## src/rtl/uart_rx.sv

```systemverilog
// UART receiver: 8E1 frames, 16x oversampling, memory-mapped data/status.
// Level IRQ follows the rx_valid flag.
module uart_rx #(
    parameter int unsigned CLK_FREQ    = 50_000_000,
    parameter int unsigned BAUD        = 115_200,
    parameter logic [31:0] ADDR_DATA   = 32'h1000_0010,
    parameter logic [31:0] ADDR_STATUS = 32'h1000_0014
) (
    input  logic        clk,
    input  logic        rst_n,
    input  logic [31:0] r_addr_i,
    input  logic        r_enable_i,
    input  logic [31:0] w_addr_i,
    input  logic [31:0] w_data_i,
    input  logic        w_enable_i,
    output logic [31:0] data_o,
    output logic        irq_o,
    input  logic        rx
);

    localparam int unsigned DIV = CLK_FREQ / (BAUD * 16);
    localparam int unsigned DW  = (DIV > 1) ? $clog2(DIV) : 1;

    typedef enum logic [2:0] {
        S_IDLE,
        S_START,
        S_DATA,
        S_PARITY,
        S_STOP,
        S_BREAK
    } state_t;

    state_t        state_q, state_d;
    logic          rx_meta_q, rx_s_q, rx_prev_q;
    logic [DW-1:0] div_q;
    logic [3:0]    s_q;
    logic [7:0]    shift_q, shift_d;
    logic [2:0]    idx_q, idx_d;
    logic          perr_q, perr_d;
    logic [7:0]    byte_q, byte_d;
    logic          valid_q, valid_d;
    logic          pe_q, pe_d;
    logic          fe_q, fe_d;
    logic          ov_q, ov_d;
    logic [31:0]   data_q, data_d;

    logic tick, samp, start, commit, stop_bad, accept;
    logic data_rd, stat_rd, stat_wr, busy;
    logic [2:0] clr;

    assign tick = (div_q == DW'(DIV - 1));
    assign samp = tick && (s_q == 4'd7);

    always_comb begin
        state_d  = state_q;
        shift_d  = shift_q;
        idx_d    = idx_q;
        perr_d   = perr_q;
        start    = 1'b0;
        commit   = 1'b0;
        stop_bad = 1'b0;
        unique case (state_q)
            S_IDLE: begin
                if (rx_prev_q && !rx_s_q) begin
                    state_d = S_START;
                    start   = 1'b1;
                end
            end
            S_START: begin
                if (samp) begin
                    if (!rx_s_q) begin
                        state_d = S_DATA;
                        idx_d   = 3'd0;
                    end else begin
                        state_d = S_IDLE;
                    end
                end
            end
            S_DATA: begin
                if (samp) begin
                    shift_d[idx_q] = rx_s_q;
                    idx_d          = idx_q + 3'd1;
                    if (idx_q == 3'd7) state_d = S_PARITY;
                end
            end
            S_PARITY: begin
                if (samp) begin
                    perr_d  = rx_s_q ^ (^shift_q);
                    state_d = S_STOP;
                end
            end
            S_STOP: begin
                if (samp) begin
                    commit = 1'b1;
                    if (rx_s_q) begin
                        state_d = S_IDLE;
                    end else begin
                        stop_bad = 1'b1;
                        state_d  = S_BREAK;
                    end
                end
            end
            S_BREAK: begin
                if (rx_s_q) state_d = S_IDLE;
            end
            default: state_d = S_IDLE;
        endcase
    end

    // A commit racing a DATA read hands the old byte out and loads the new one
    always_comb begin
        data_rd = r_enable_i && (r_addr_i == ADDR_DATA);
        stat_rd = r_enable_i && (r_addr_i == ADDR_STATUS);
        stat_wr = w_enable_i && (w_addr_i == ADDR_STATUS);
        clr     = stat_wr ? w_data_i[3:1] : 3'b000;
        busy    = (state_q != S_IDLE);
        accept  = commit && (!valid_q || data_rd);
        byte_d  = accept ? shift_q : byte_q;
        valid_d = accept ? 1'b1 : (data_rd ? 1'b0 : valid_q);
        pe_d    = (pe_q & ~clr[0]) | (accept & perr_q);
        fe_d    = (fe_q & ~clr[1]) | (accept & stop_bad);
        ov_d    = (ov_q & ~clr[2]) | (commit & ~accept);
        data_d  = data_q;
        if (data_rd) begin
            data_d = {24'b0, byte_q};
        end else if (stat_rd) begin
            data_d = {27'b0, busy, ov_q, fe_q, pe_q, valid_q};
        end
    end

    always_ff @(posedge clk or negedge rst_n) begin
        if (!rst_n) begin
            state_q   <= S_IDLE;
            rx_meta_q <= 1'b1;
            rx_s_q    <= 1'b1;
            rx_prev_q <= 1'b1;
            div_q     <= '0;
            s_q       <= 4'd0;
            shift_q   <= 8'd0;
            idx_q     <= 3'd0;
            perr_q    <= 1'b0;
            byte_q    <= 8'd0;
            valid_q   <= 1'b0;
            pe_q      <= 1'b0;
            fe_q      <= 1'b0;
            ov_q      <= 1'b0;
            data_q    <= 32'd0;
        end else begin
            state_q   <= state_d;
            rx_meta_q <= rx;
            rx_s_q    <= rx_meta_q;
            rx_prev_q <= rx_s_q;
            if (start) begin
                div_q <= '0;
                s_q   <= 4'd0;
            end else if (tick) begin
                div_q <= '0;
                s_q   <= s_q + 4'd1;
            end else begin
                div_q <= div_q + DW'(1);
            end
            shift_q <= shift_d;
            idx_q   <= idx_d;
            perr_q  <= perr_d;
            byte_q  <= byte_d;
            valid_q <= valid_d;
            pe_q    <= pe_d;
            fe_q    <= fe_d;
            ov_q    <= ov_d;
            data_q  <= data_d;
        end
    end

    assign data_o = data_q;
    assign irq_o  = valid_q;

endmodule
```

## config.mk

```make
export PLATFORM = ihp-sg13g2
export DESIGN_NAME = uart_rx
export DESIGN_NICKNAME = d
export VERILOG_FILES = /design/src/rtl/uart_rx.sv
export SDC_FILE = /design/constraint.sdc
export NUM_CORES = 1
export LEC_CHECK = 0
export ABC_AREA = 1
export ABC_CLOCK_PERIOD_IN_PS = 3020
export BUFFER_PORTS_ARGS = -buffer_cell sg13g2_buf_2
export CAP_MARGIN = 20
export CORE_MARGIN = 22
export CORE_UTILIZATION = 40
export DETAILED_ROUTE_END_ITERATION = 6
export GPL_ROUTABILITY_DRIVEN = 0
export GPL_TIMING_DRIVEN = 0
export PLACE_DENSITY = 0.69
export SETUP_SLACK_MARGIN = 0.2
export SYNTH_ARGS = -nofsm -noshare
export SYNTH_HDL_FRONTEND = slang
export SYNTH_SLANG_ARGS = --single-unit
```

## constraint.sdc

```tcl
create_clock -name clk -period 3.02 [get_ports clk]
set_input_delay 0.151 -clock clk [delete_from_list [all_inputs] [get_ports clk]]
set_output_delay 0.151 -clock clk [all_outputs]
set_load 0.01 [all_outputs]
```

==> results of run 1 <==
final timing paths:
check                            startpoint   endpoint  slack, ps  cells after the start
max in group asynchronous             rst_n  byte_q[4]       2370                      3
min in group asynchronous             rst_n  rx_prev_q        250                      2
worst max register to register     div_q[4]  byte_q[7]       1740                     10
worst min-delay path            w_data_i[3]       ov_q        150                      4
worst min register to register    rx_meta_q     rx_s_q        210                      0
worst max-delay path               div_q[4]  byte_q[7]       1740                     10
cell families after synthesis:
logic type	Yosys count	synth area share (%)
simple gates	228	38.2
compound gates	26	4.82
xor+xnor	5	1.47
other cells	1	0.147
flops	47	46.7
buf+inv	61	8.69
synth_stat cells (3+ instances only):
cell type	n	area share, %
nand2_1	97	14
nor2_1	53	7.8
dfrbpq_1	47	47
inv_1	29	3.2
nand3_1	27	5.0
buf_1	25	3.7
o21ai_1	19	3.5
nor3_1	11	2.0
nand2b_1	8	1.5
nor2_2	8	1.8
a21oi_1	6	1.1
nand2_2	4	0.88
nand3b_1	3	0.77
nor2b_2	3	0.77
nor3_2	3	0.99
nor4_1	3	0.66
xnor2_1	3	0.88
routing by layer:
layer   wire (µm)  up-vias  global-route usage (%)
Metal1          -     1406                       -
Metal5          0        -                       0
Metal4        146        0                       0
Metal3       4270       40                    8.67
Metal2       5870     1035                    15.7
report_power, final:
group | internal [mW] | switching, mW
clock | 0.110 | 0.130
sequential | 0.915 | 0.0291
combinational | 0.0953 | 0.126
sequential cells by signal, summed over array words and instances, names as in the netlist:
| name | flops |
|---|---|
| irq_o | 1 |
| rx_s_q | 1 |
| perr_q | 1 |
| rx_prev_q | 1 |
| byte_q | 8 |
| idx_q | 3 |
| pe_q | 1 |
| div_q | 5 |
| state_q | 3 |
| fe_q | 1 |
| ov_q | 1 |
| shift_q | 8 |
| rx_meta_q | 1 |
| data_o | 8 |
| s_q | 4 |
area by class of cell:
cell class | instances | share of cell area (%)
plain buffers | 28 | 3.86
clock buffers | 9 | 2.16
clock inverters | 1 | 0.0898
inverters | 33 | 3.20
multi-input cells | 259 | 36.2
flip-flops and latches | 47 | 38.0
tie cells | 24 | 2.87
repair buffers | 93 | 13.7
worst max-delay path, stage by stage, from the launching register on:
cell	delay [ps]
dfrbpq_1	200
inv_2	40
nor3_2	90
nand2b_2	110
nor2_2	90
nand2b_2	70
nor2_2	110
buf_4	130
buf_1	150
nand3_1	120
nand2_1	50
stage by stage:
| step | std cells | power, mW | area, µm² | util (%) | hold WS, ps |
|---|---|---|---|---|---|
| after floorplan | 391 | 1.10 | 5100 | - | 184 |
| after global placement | 471 | 1.16 | 5820 | 47.9 | 185 |
| after detailed placement | 483 | 1.17 | 5910 | 48.6 | 196 |
| after CTS | 493 | 1.41 | 6050 | 49.7 | 13.6 |
| after global routing | 494 | 1.47 | 6060 | 49.9 | 143 |
| final | 494 | 1.41 | 6060 | 49.9 | 153 |
==> flow_summary.toml, run 1 <==
[worst_setup_path]
critical_path_required_ps = 3130
crit_path_start_kind = "flip-flop"
worstPathArrival_ps = 1390
crit_path_end_kind = "flip-flop"
cp_max_fo = 8
criticalPathCategory = "reg2reg"

[synth]
ys.warnings.count = 1
syn_area_per_cell_um2 = 13.4
netlist_instances = 368
ys_types = 28
ys_seq_area_share_pct = 46.7
mappedNetlistArea_mm2 = 0.00493
ys.flop_type = "dfrbpq_1"
ys_seq_elements = 47

[timing]
setup_viol = 0
worst_slew_margin_rel_pct = 85.6
fin_worst_skew_ps = 2.18
setup_tns_ps = 0
worst_slack_ps = 1740
slew_violations = 0
fmax_mhz = 780
hold_viol = 0
min_period_ps = 1280
drv_fanout = 0
min_period_over_period_pct = 42.5
rsz0062_at_grt = "no"
worst_pin_slew_ps = 361

[flow_run]
cap_violations = 0

[route]
antenna_left = 0
wl_per_cell_um = 20.8
drtIter0Drc = 88
remaining_drc_errors = 0
drt_first_pass_iters = 4
totalWireLength_mm = 10.3
via_per_inst = 5.02
via_count = 2481

[cells_and_area]
final_nets = 596
n_fill_cell = 745
drive_gt1_share_pct = 23.5
syn_to_final_growth_pct = 23.0
multi_input_area_mm2 = 0.00219
final_cell_mix = "nand2_1 (97), buf_2 (80), nor2_1 (53), dfrbpq_1 (47), buf_1 (37)"
num_antenna_cells = 0
regArea_mm2 = 0.00230
layout_commonest_cell = "nand2_1"

[min_path]
min_path_type = "in2reg"

[clock_tree]
post_cts_resized = 0
cts_tree = "built"
post-cts-setup-buffer-count = 0
cts_buffers = 9
cts.htree.levels = 3
clk_path_buf_depth = 2
cts_sinks = 47
root_buffer = "buf_4"
hold_buffers = 0
clkLatencyLatePin_ps = 230
clkTransAtPathRegs_ps = 40

[grt]
grt_pass1_vias = 2528
antenna_found_initial = 0
overflow = 0
grt_pass1_wl_mm = 15.9
grt_max_degree = 9
grtUsageTotal_pct = 5.88

[floorplan]
die_x_um = 155
die_h_um = 155
core.rowCount = 29
io_pins = 134
initial_utilization_pct = 40.6
nWellTaps = 0
core_mm2 = 0.0122
die-area_mm2 = 0.0240

[pwr]
peakVddDrop_uv = 3210
leakagePower_nw = 402
power.density_mw_per_mm2 = 232

[placed_design]
port_buffers = 80
dp_hpwl_mm = 8.83
pre_cts_ws_ps = 1600

[status]
status = "finished, final reports clean"
Note: power is estimated with default switching activity, not from simulation.
==> run 2, diff against run 1 <==
--- a/config.mk
+++ b/config.mk
@@ -5,8 +5,8 @@
 export SDC_FILE = /design/constraint.sdc
 export NUM_CORES = 1
 export LEC_CHECK = 0
-export ABC_AREA = 1
-export ABC_CLOCK_PERIOD_IN_PS = 3020
+export ABC_AREA = 0
+export ABC_CLOCK_PERIOD_IN_PS = 1200
 export BUFFER_PORTS_ARGS = -buffer_cell sg13g2_buf_2
 export CAP_MARGIN = 20
 export CORE_MARGIN = 22
@@ -14,7 +14,7 @@
 export DETAILED_ROUTE_END_ITERATION = 6
 export GPL_ROUTABILITY_DRIVEN = 0
 export GPL_TIMING_DRIVEN = 0
-export PLACE_DENSITY = 0.69
+export PLACE_DENSITY = 0.7
 export SETUP_SLACK_MARGIN = 0.2
 export SYNTH_ARGS = -nofsm -noshare
 export SYNTH_HDL_FRONTEND = slang
==> constraint.sdc (replaced) <==
create_clock -name clk -period 1.2 [get_ports clk]
set_input_delay 0.06 -clock clk [delete_from_list [all_inputs] [get_ports clk]]
set_output_delay 0.06 -clock clk [all_outputs]
set_load 0.01 [all_outputs]
==> run 2 against run 1 <==
  * The flow now finishes with violations (setup timing)
  * Routed wire length rose by 5.1%
  * Maximum frequency fell by 2.7%
  * Critical path depth fell by 1
  * Largest cell class unchanged
  * Hold slack got worse by 120 ps
  * Clock skew rose by 6.1 ps
  * Die area fell by 4.1%
  * Combinational power rose to 2.6 times the previous value
  * Clock-buffer cell count did not move
  * Critical path type unchanged
==> flow_summary.toml, run 2 <==
[grt]
grt_pass1_wl_mm = 16.0
grtUsageTotal_pct = 6.20
antenna_found_initial = 0
grt_max_degree = 9
grt_pass1_vias = 2370
overflow = 0

[synth]
synth_common_cells = "dfrbpq_1 (47), nor2_1 (31), buf_1 (29)"
mappedNetlistArea_mm2 = 0.00465
ys_types = 28
synth_top_area_cell = "dfrbpq_1"
ys.flop_type = "dfrbpq_1"
synth_top_cells_by_area = "dfrbpq_1 (50%), mux2_1 (7.8%), nor2_1 (4.8%)"
ys_seq_elements = 47
post-synth-top-count-cell = "dfrbpq_1"
synth_top_area_share_pct = 49.6
ys.warnings.count = 1
syn_area_per_cell_um2 = 16.7
netlist_instances = 278
ys_seq_area_share_pct = 49.6

[timing]
min_period_ps = 1320
hold_viol = 0
drv_fanout = 0
setup_viol = 25
rsz0062_at_grt = "yes"
setup_tns_ps = -1610
min_period_over_period_pct = 110
fin_worst_skew_ps = 8.32
hold_slack_ps = 38.3
worst_slew_margin_rel_pct = 88.3
slew_violations = 0
fmax_mhz = 759
worst_slack_ps = -118
worst_pin_slew_ps = 293

[placed_design]
dp_hpwl_mm = 8.50
place_area_mm2 = 0.00570
port_buffers = 80

[clock_tree]
clkLatencyLatePin_ps = 230
clk_path_buf_depth = 2
cts.htree.levels = 3
clkTransAtPathRegs_ps = 40
cts_buffers = 9
cts_tree = "built"
root_buffer = "buf_4"
cts_sinks = 47

[pwr]
switching_power_mw = 0.670
power_frac_clock_pct = 17.3
power.internal_mw = 2.86
peakVddDrop_uv = 6860
pwr-share-comb_pct = 16.5
leakagePower_nw = 347
switching_share_pct = 19.0
power.density_mw_per_mm2 = 550
pwr-share-seq_pct = 66.2

[route]
remaining_drc_errors = 0
wl_per_cell_um = 24.6
drtIter0Drc = 102
totalWireLength_mm = 10.8
via_count = 2384
via_per_inst = 5.43
antenna_left = 0
drt_first_pass_iters = 4

[cells_and_area]
num_antenna_cells = 0
layout_commonest_cell = "buf_2"
drive_gt1_share_pct = 32.6
final_nets = 541
final_area_mm2 = 0.00642
syn_to_final_growth_pct = 38.2
final_cell_mix = "buf_2 (87), buf_1 (55), dfrbpq_1 (43), tielo (24), nor2_1 (23)"

[floorplan]
die_x_um = 152
core.rowCount = 28
initial_utilization_pct = 40.8
die_h_um = 152
die-area_mm2 = 0.0230
core_mm2 = 0.0114
io_pins = 134
nWellTaps = 0

[worst_setup_path]
crit_path_end_kind = "flip-flop"
crit_path_start_kind = "flip-flop"
cp_max_fo = 8
worstPathArrival_ps = 1430
criticalPathCategory = "reg2reg"
rrSetupSlack_ps = -120
critical_path_required_ps = 1310

[status]
failed_checks = "setup timing"
status = "finished with violations"

[min_path]
min_path_type = "in2reg"

[flow_run]
cap_violations = 0
## run 2: cell count changes after synthesis, moves of 8 or more
cell | before | now
mux2_1 | 0 | 20
inv_1 | 29 | 14
nand3_1 | 27 | 10
xnor2_1 | 3 | 11
nor2_1 | 53 | 31
nor4_1 | 3 | 11
nor2_2 | 8 | 0
nand2_1 | 97 | 20
## run 2: kinds of logic (layout without fill, tap and decap cells)
| kind of cell | Yosys count | in the layout | synth area share, % |
|---|---|---|---|
| xor+xnor | 14 | 14 | 4.37 |
| other cells | 1 | 24 | 0.156 |
| buf+inv | 46 | 184 | 7.30 |
| flops | 47 | 47 | 49.6 |
| mux | 20 | 20 | 7.81 |
| simple gates | 116 | 116 | 23.2 |
| compound gates | 34 | 34 | 7.61 |
## run 2: final timing paths
kind | to | depth (start not counted) | start
max in group asynchronous | byte_q[0] | 5 | rst_n
min in group asynchronous | idx_q[1] | 2 | rst_n
worst max-delay path | byte_q[0] | 9 | state_q[2]
worst min register to register | rx_s_q | 0 | rx_meta_q
worst max register to register | byte_q[0] | 9 | state_q[2]
worst min-delay path | fe_q | 3 | w_data_i[2]
## run 2: worst max-delay path, stage by stage, from the launching register on
cell and delay (ps):
dfrbpq_1 200, buf_8 90, buf_8 80, inv_1 60
or2_1 140, or4_1 240, a21oi_2 90, buf_8 90
buf_16 70, mux2_1 150
## run 2: layout make-up
type | instances | area (µm²)
Buffer | 32 | 312
Inverter | 14 | 76.2
Clock buffer | 9 | 131
Tie cell | 24 | 174
Clock inverter | 1 | 5.44
Sequential cell | 47 | 2310
Multi-Input combinational cell | 184 | 2110
Fill cell | 633 | 4960
Timing Repair Buffer | 128 | 1300
## run 2: timing repair
item	CTS	global route
hold buffers	1	0
setup buffers	24	6
pin swaps	15	14
endpoints found under the hold margin	1	0
resized for setup	38	15
setup endpoints to repair	44	37
## run 2: stage by stage
stage	total power, mW	cells	util [%]	setup slack [ps]
final	3.53	439	56.4	-118
after global placement	2.76	381	49.0	-241
after global routing	3.65	439	56.4	-169
after detailed placement	2.79	398	50.1	-467
after CTS	3.51	433	54.9	-140
after floorplan	2.62	301	-	-33.6
## run 2: metal layers
metal   global-route usage (%)  wire length, µm  up-vias
Metal1                       -                -     1278
Metal4                  0.0394              348        0
Metal2                    16.3             6010     1048
Metal3                    9.30             4450       58
Metal5                       0                0        -
## run 2: power groups by stage
stage / Sequential [mW] / Combinational (mW) / Clock [mW]
finish: 2.33 / 0.583 / 0.611
global route: 2.34 / 0.635 / 0.678
CTS: 2.33 / 0.544 / 0.630
detailed placement: 2.36 / 0.434 / 0
global placement: 2.36 / 0.405 / 0
floorplan: 2.34 / 0.281 / 0
==> run 3, diff against run 2 <==
--- a/config.mk
+++ b/config.mk
@@ -5,7 +5,7 @@
 export SDC_FILE = /design/constraint.sdc
 export NUM_CORES = 1
 export LEC_CHECK = 0
-export ABC_AREA = 0
+export ABC_AREA = 1
 export ABC_CLOCK_PERIOD_IN_PS = 1200
 export BUFFER_PORTS_ARGS = -buffer_cell sg13g2_buf_2
 export CAP_MARGIN = 20
@@ -14,7 +14,7 @@
 export DETAILED_ROUTE_END_ITERATION = 6
 export GPL_ROUTABILITY_DRIVEN = 0
 export GPL_TIMING_DRIVEN = 0
-export PLACE_DENSITY = 0.7
+export PLACE_DENSITY = 0.69
 export SETUP_SLACK_MARGIN = 0.2
 export SYNTH_ARGS = -nofsm -noshare
 export SYNTH_HDL_FRONTEND = slang
==> run 3 against run 2 <==
  * The run now ends clean
  * Sequential cell count unchanged
  * Cell count up 22%
  * Critical path depth shrank 1
  * Non-clock buffer count rose by 2
  * Register-to-register slack improved by 170 ps
  * Sequential share of layout area fell by 0.94 points
  * Core utilization down 2.1 points
  * Via count is 11% higher
  * First-iteration DRC count rose by 51%
  * Sequential power grew 3%
  * Critical path type unchanged
==> flow_summary.toml, run 3 (synthesis gave the netlist of run 1 again) <==
[floorplan]
io_pins = 134
die_x_um = 155
nWellTaps = 0
core_mm2 = 0.0122
initial_utilization_pct = 40.6
core.rowCount = 29
die-area_mm2 = 0.0240
die_h_um = 155

[timing]
fin_worst_skew_ps = 3.32
min_period_over_period_pct = 95.3
min_period_ps = 1140
slew_violations = 0
fmax_mhz = 874
worst_slew_margin_rel_pct = 90.8
drv_fanout = 0
worst_pin_slew_ps = 231
setup_viol = 0
worst_slack_ps = 56.0
hold_slack_ps = 75.3
hold_viol = 0
rsz0062_at_grt = "yes"

[pwr]
switching_share_pct = 21.3
power.internal_mw = 2.90
pwr-share-seq_pct = 65.0
power.density_mw_per_mm2 = 558
leakagePower_nw = 379
fin_total_pwr_mw = 3.69
peakVddDrop_uv = 10500
pwr-share-comb_pct = 18.6
power_frac_clock_pct = 16.4
switching_power_mw = 0.783

[clock_tree]
root_buffer = "buf_4"
cts.htree.levels = 3
clkTransAtPathRegs_ps = 50
clk_path_buf_depth = 2
cts_sinks = 47
cts_tree = "built"
cts_buffers = 9
clkLatencyLatePin_ps = 220

[placed_design]
pre_cts_ws_ps = -131
dp_cells = 483
port_buffers = 80
place_area_mm2 = 0.00591
dp_hpwl_mm = 8.83

[grt]
grt_pass1_vias = 2653
grt_max_degree = 9
grt_pass1_wl_mm = 16.9
antenna_found_initial = 0
grtUsageTotal_pct = 6.26
overflow = 0

[cells_and_area]
instances_no_fill = 535
drive_gt1_share_pct = 31.2
syn_to_final_growth_pct = 34.0
num_antenna_cells = 0
final_nets = 637
final_cell_mix = "buf_2 (91), nand2_1 (83), buf_1 (63), nor2_1 (51), dfrbpq_1 (41)"
layout_commonest_cell = "buf_2"
final_area_mm2 = 0.00660

[route]
via_count = 2657
wl_per_cell_um = 20.8
drtIter0Drc = 154
via_per_inst = 4.97
totalWireLength_mm = 11.1
drt_first_pass_iters = 4
remaining_drc_errors = 0
antenna_left = 0

[worst_setup_path]
criticalPathCategory = "reg2reg"
worstPathArrival_ps = 1240
r2r_start = "s_q[0]"
r2r_cells = 8
crit_path_start_kind = "flip-flop"
crit_path_end_kind = "flip-flop"
crit_start = "s_q[0]"
cp_max_fo = 6
critical_path_required_ps = 1300

[min_path]
hold_start = "w_data_i[3]"
hold_path_depth = 4
min_path_type = "in2reg"

[flow_run]
cap_violations = 0

[status]
status = "finished, final reports clean"
-- run 3: path summary, 6_finish.rpt --
path / end / slack (ps)
worst min register to register: rx_s_q / 210
worst min-delay path: ov_q / 80
worst max-delay path: idx_q[2] / 60
worst max register to register: idx_q[2] / 60
max in group asynchronous: byte_q[4] / 650
min in group asynchronous: rx_prev_q / 160
-- run 3: worst max-delay path: stages (launching register included) --
cell and delay (ps):
dfrbpq_2 200, nand3_1 160, nor2_2 80, nor2b_2 170, inv_4 50, buf_1 70
nor2_2 100, nand3_1 120, o21ai_1 60
-- run 3: area by class of cell --
cell class,count,area (µm²)
tie cells,24,174
inverters,33,201
repair buffers,134,1220
plain buffers,28,245
flip-flops and latches,47,2310
clock inverters,1,5.44
clock buffers,9,131
fillers,703,5550
multi-input cells,259,2310
-- run 3: routing by layer --
metal,global-route usage (%),wire length [µm],vias up
Metal3,8.90,4420,65
Metal4,0,344,0
Metal5,0,0,-
Metal1,-,-,1490
Metal2,17.2,6360,1102
-- run 3: timing repair --
item | 4_1_cts | 5_1_grt
pin swaps | 13 | 11
setup buffers | 34 | 7
resized for setup | 33 | 21
hold endpoints to repair | 1 | 0
endpoints found under the setup margin | 36 | 36
hold buffers | 1 | 0
-- run 3: power by group through the flow --
stage          Clock, mW  Sequential [mW]  Combinational, mW
4_1_cts            0.631             2.39              0.615
3_3_place_gp           0             2.40              0.519
2_1_floorplan          0             2.39              0.366
6_report           0.606             2.40              0.685
3_5_place_dp           0             2.41              0.547
5_1_grt            0.676             2.41              0.761
-- run 3: stage by stage --
step	utilization [%]	TNS, ps
CTS	53.2	0
finish	54.3	0
floorplan	-	0
detailed placement	48.6	-879
global route	54.3	-32.4
global placement	47.9	0
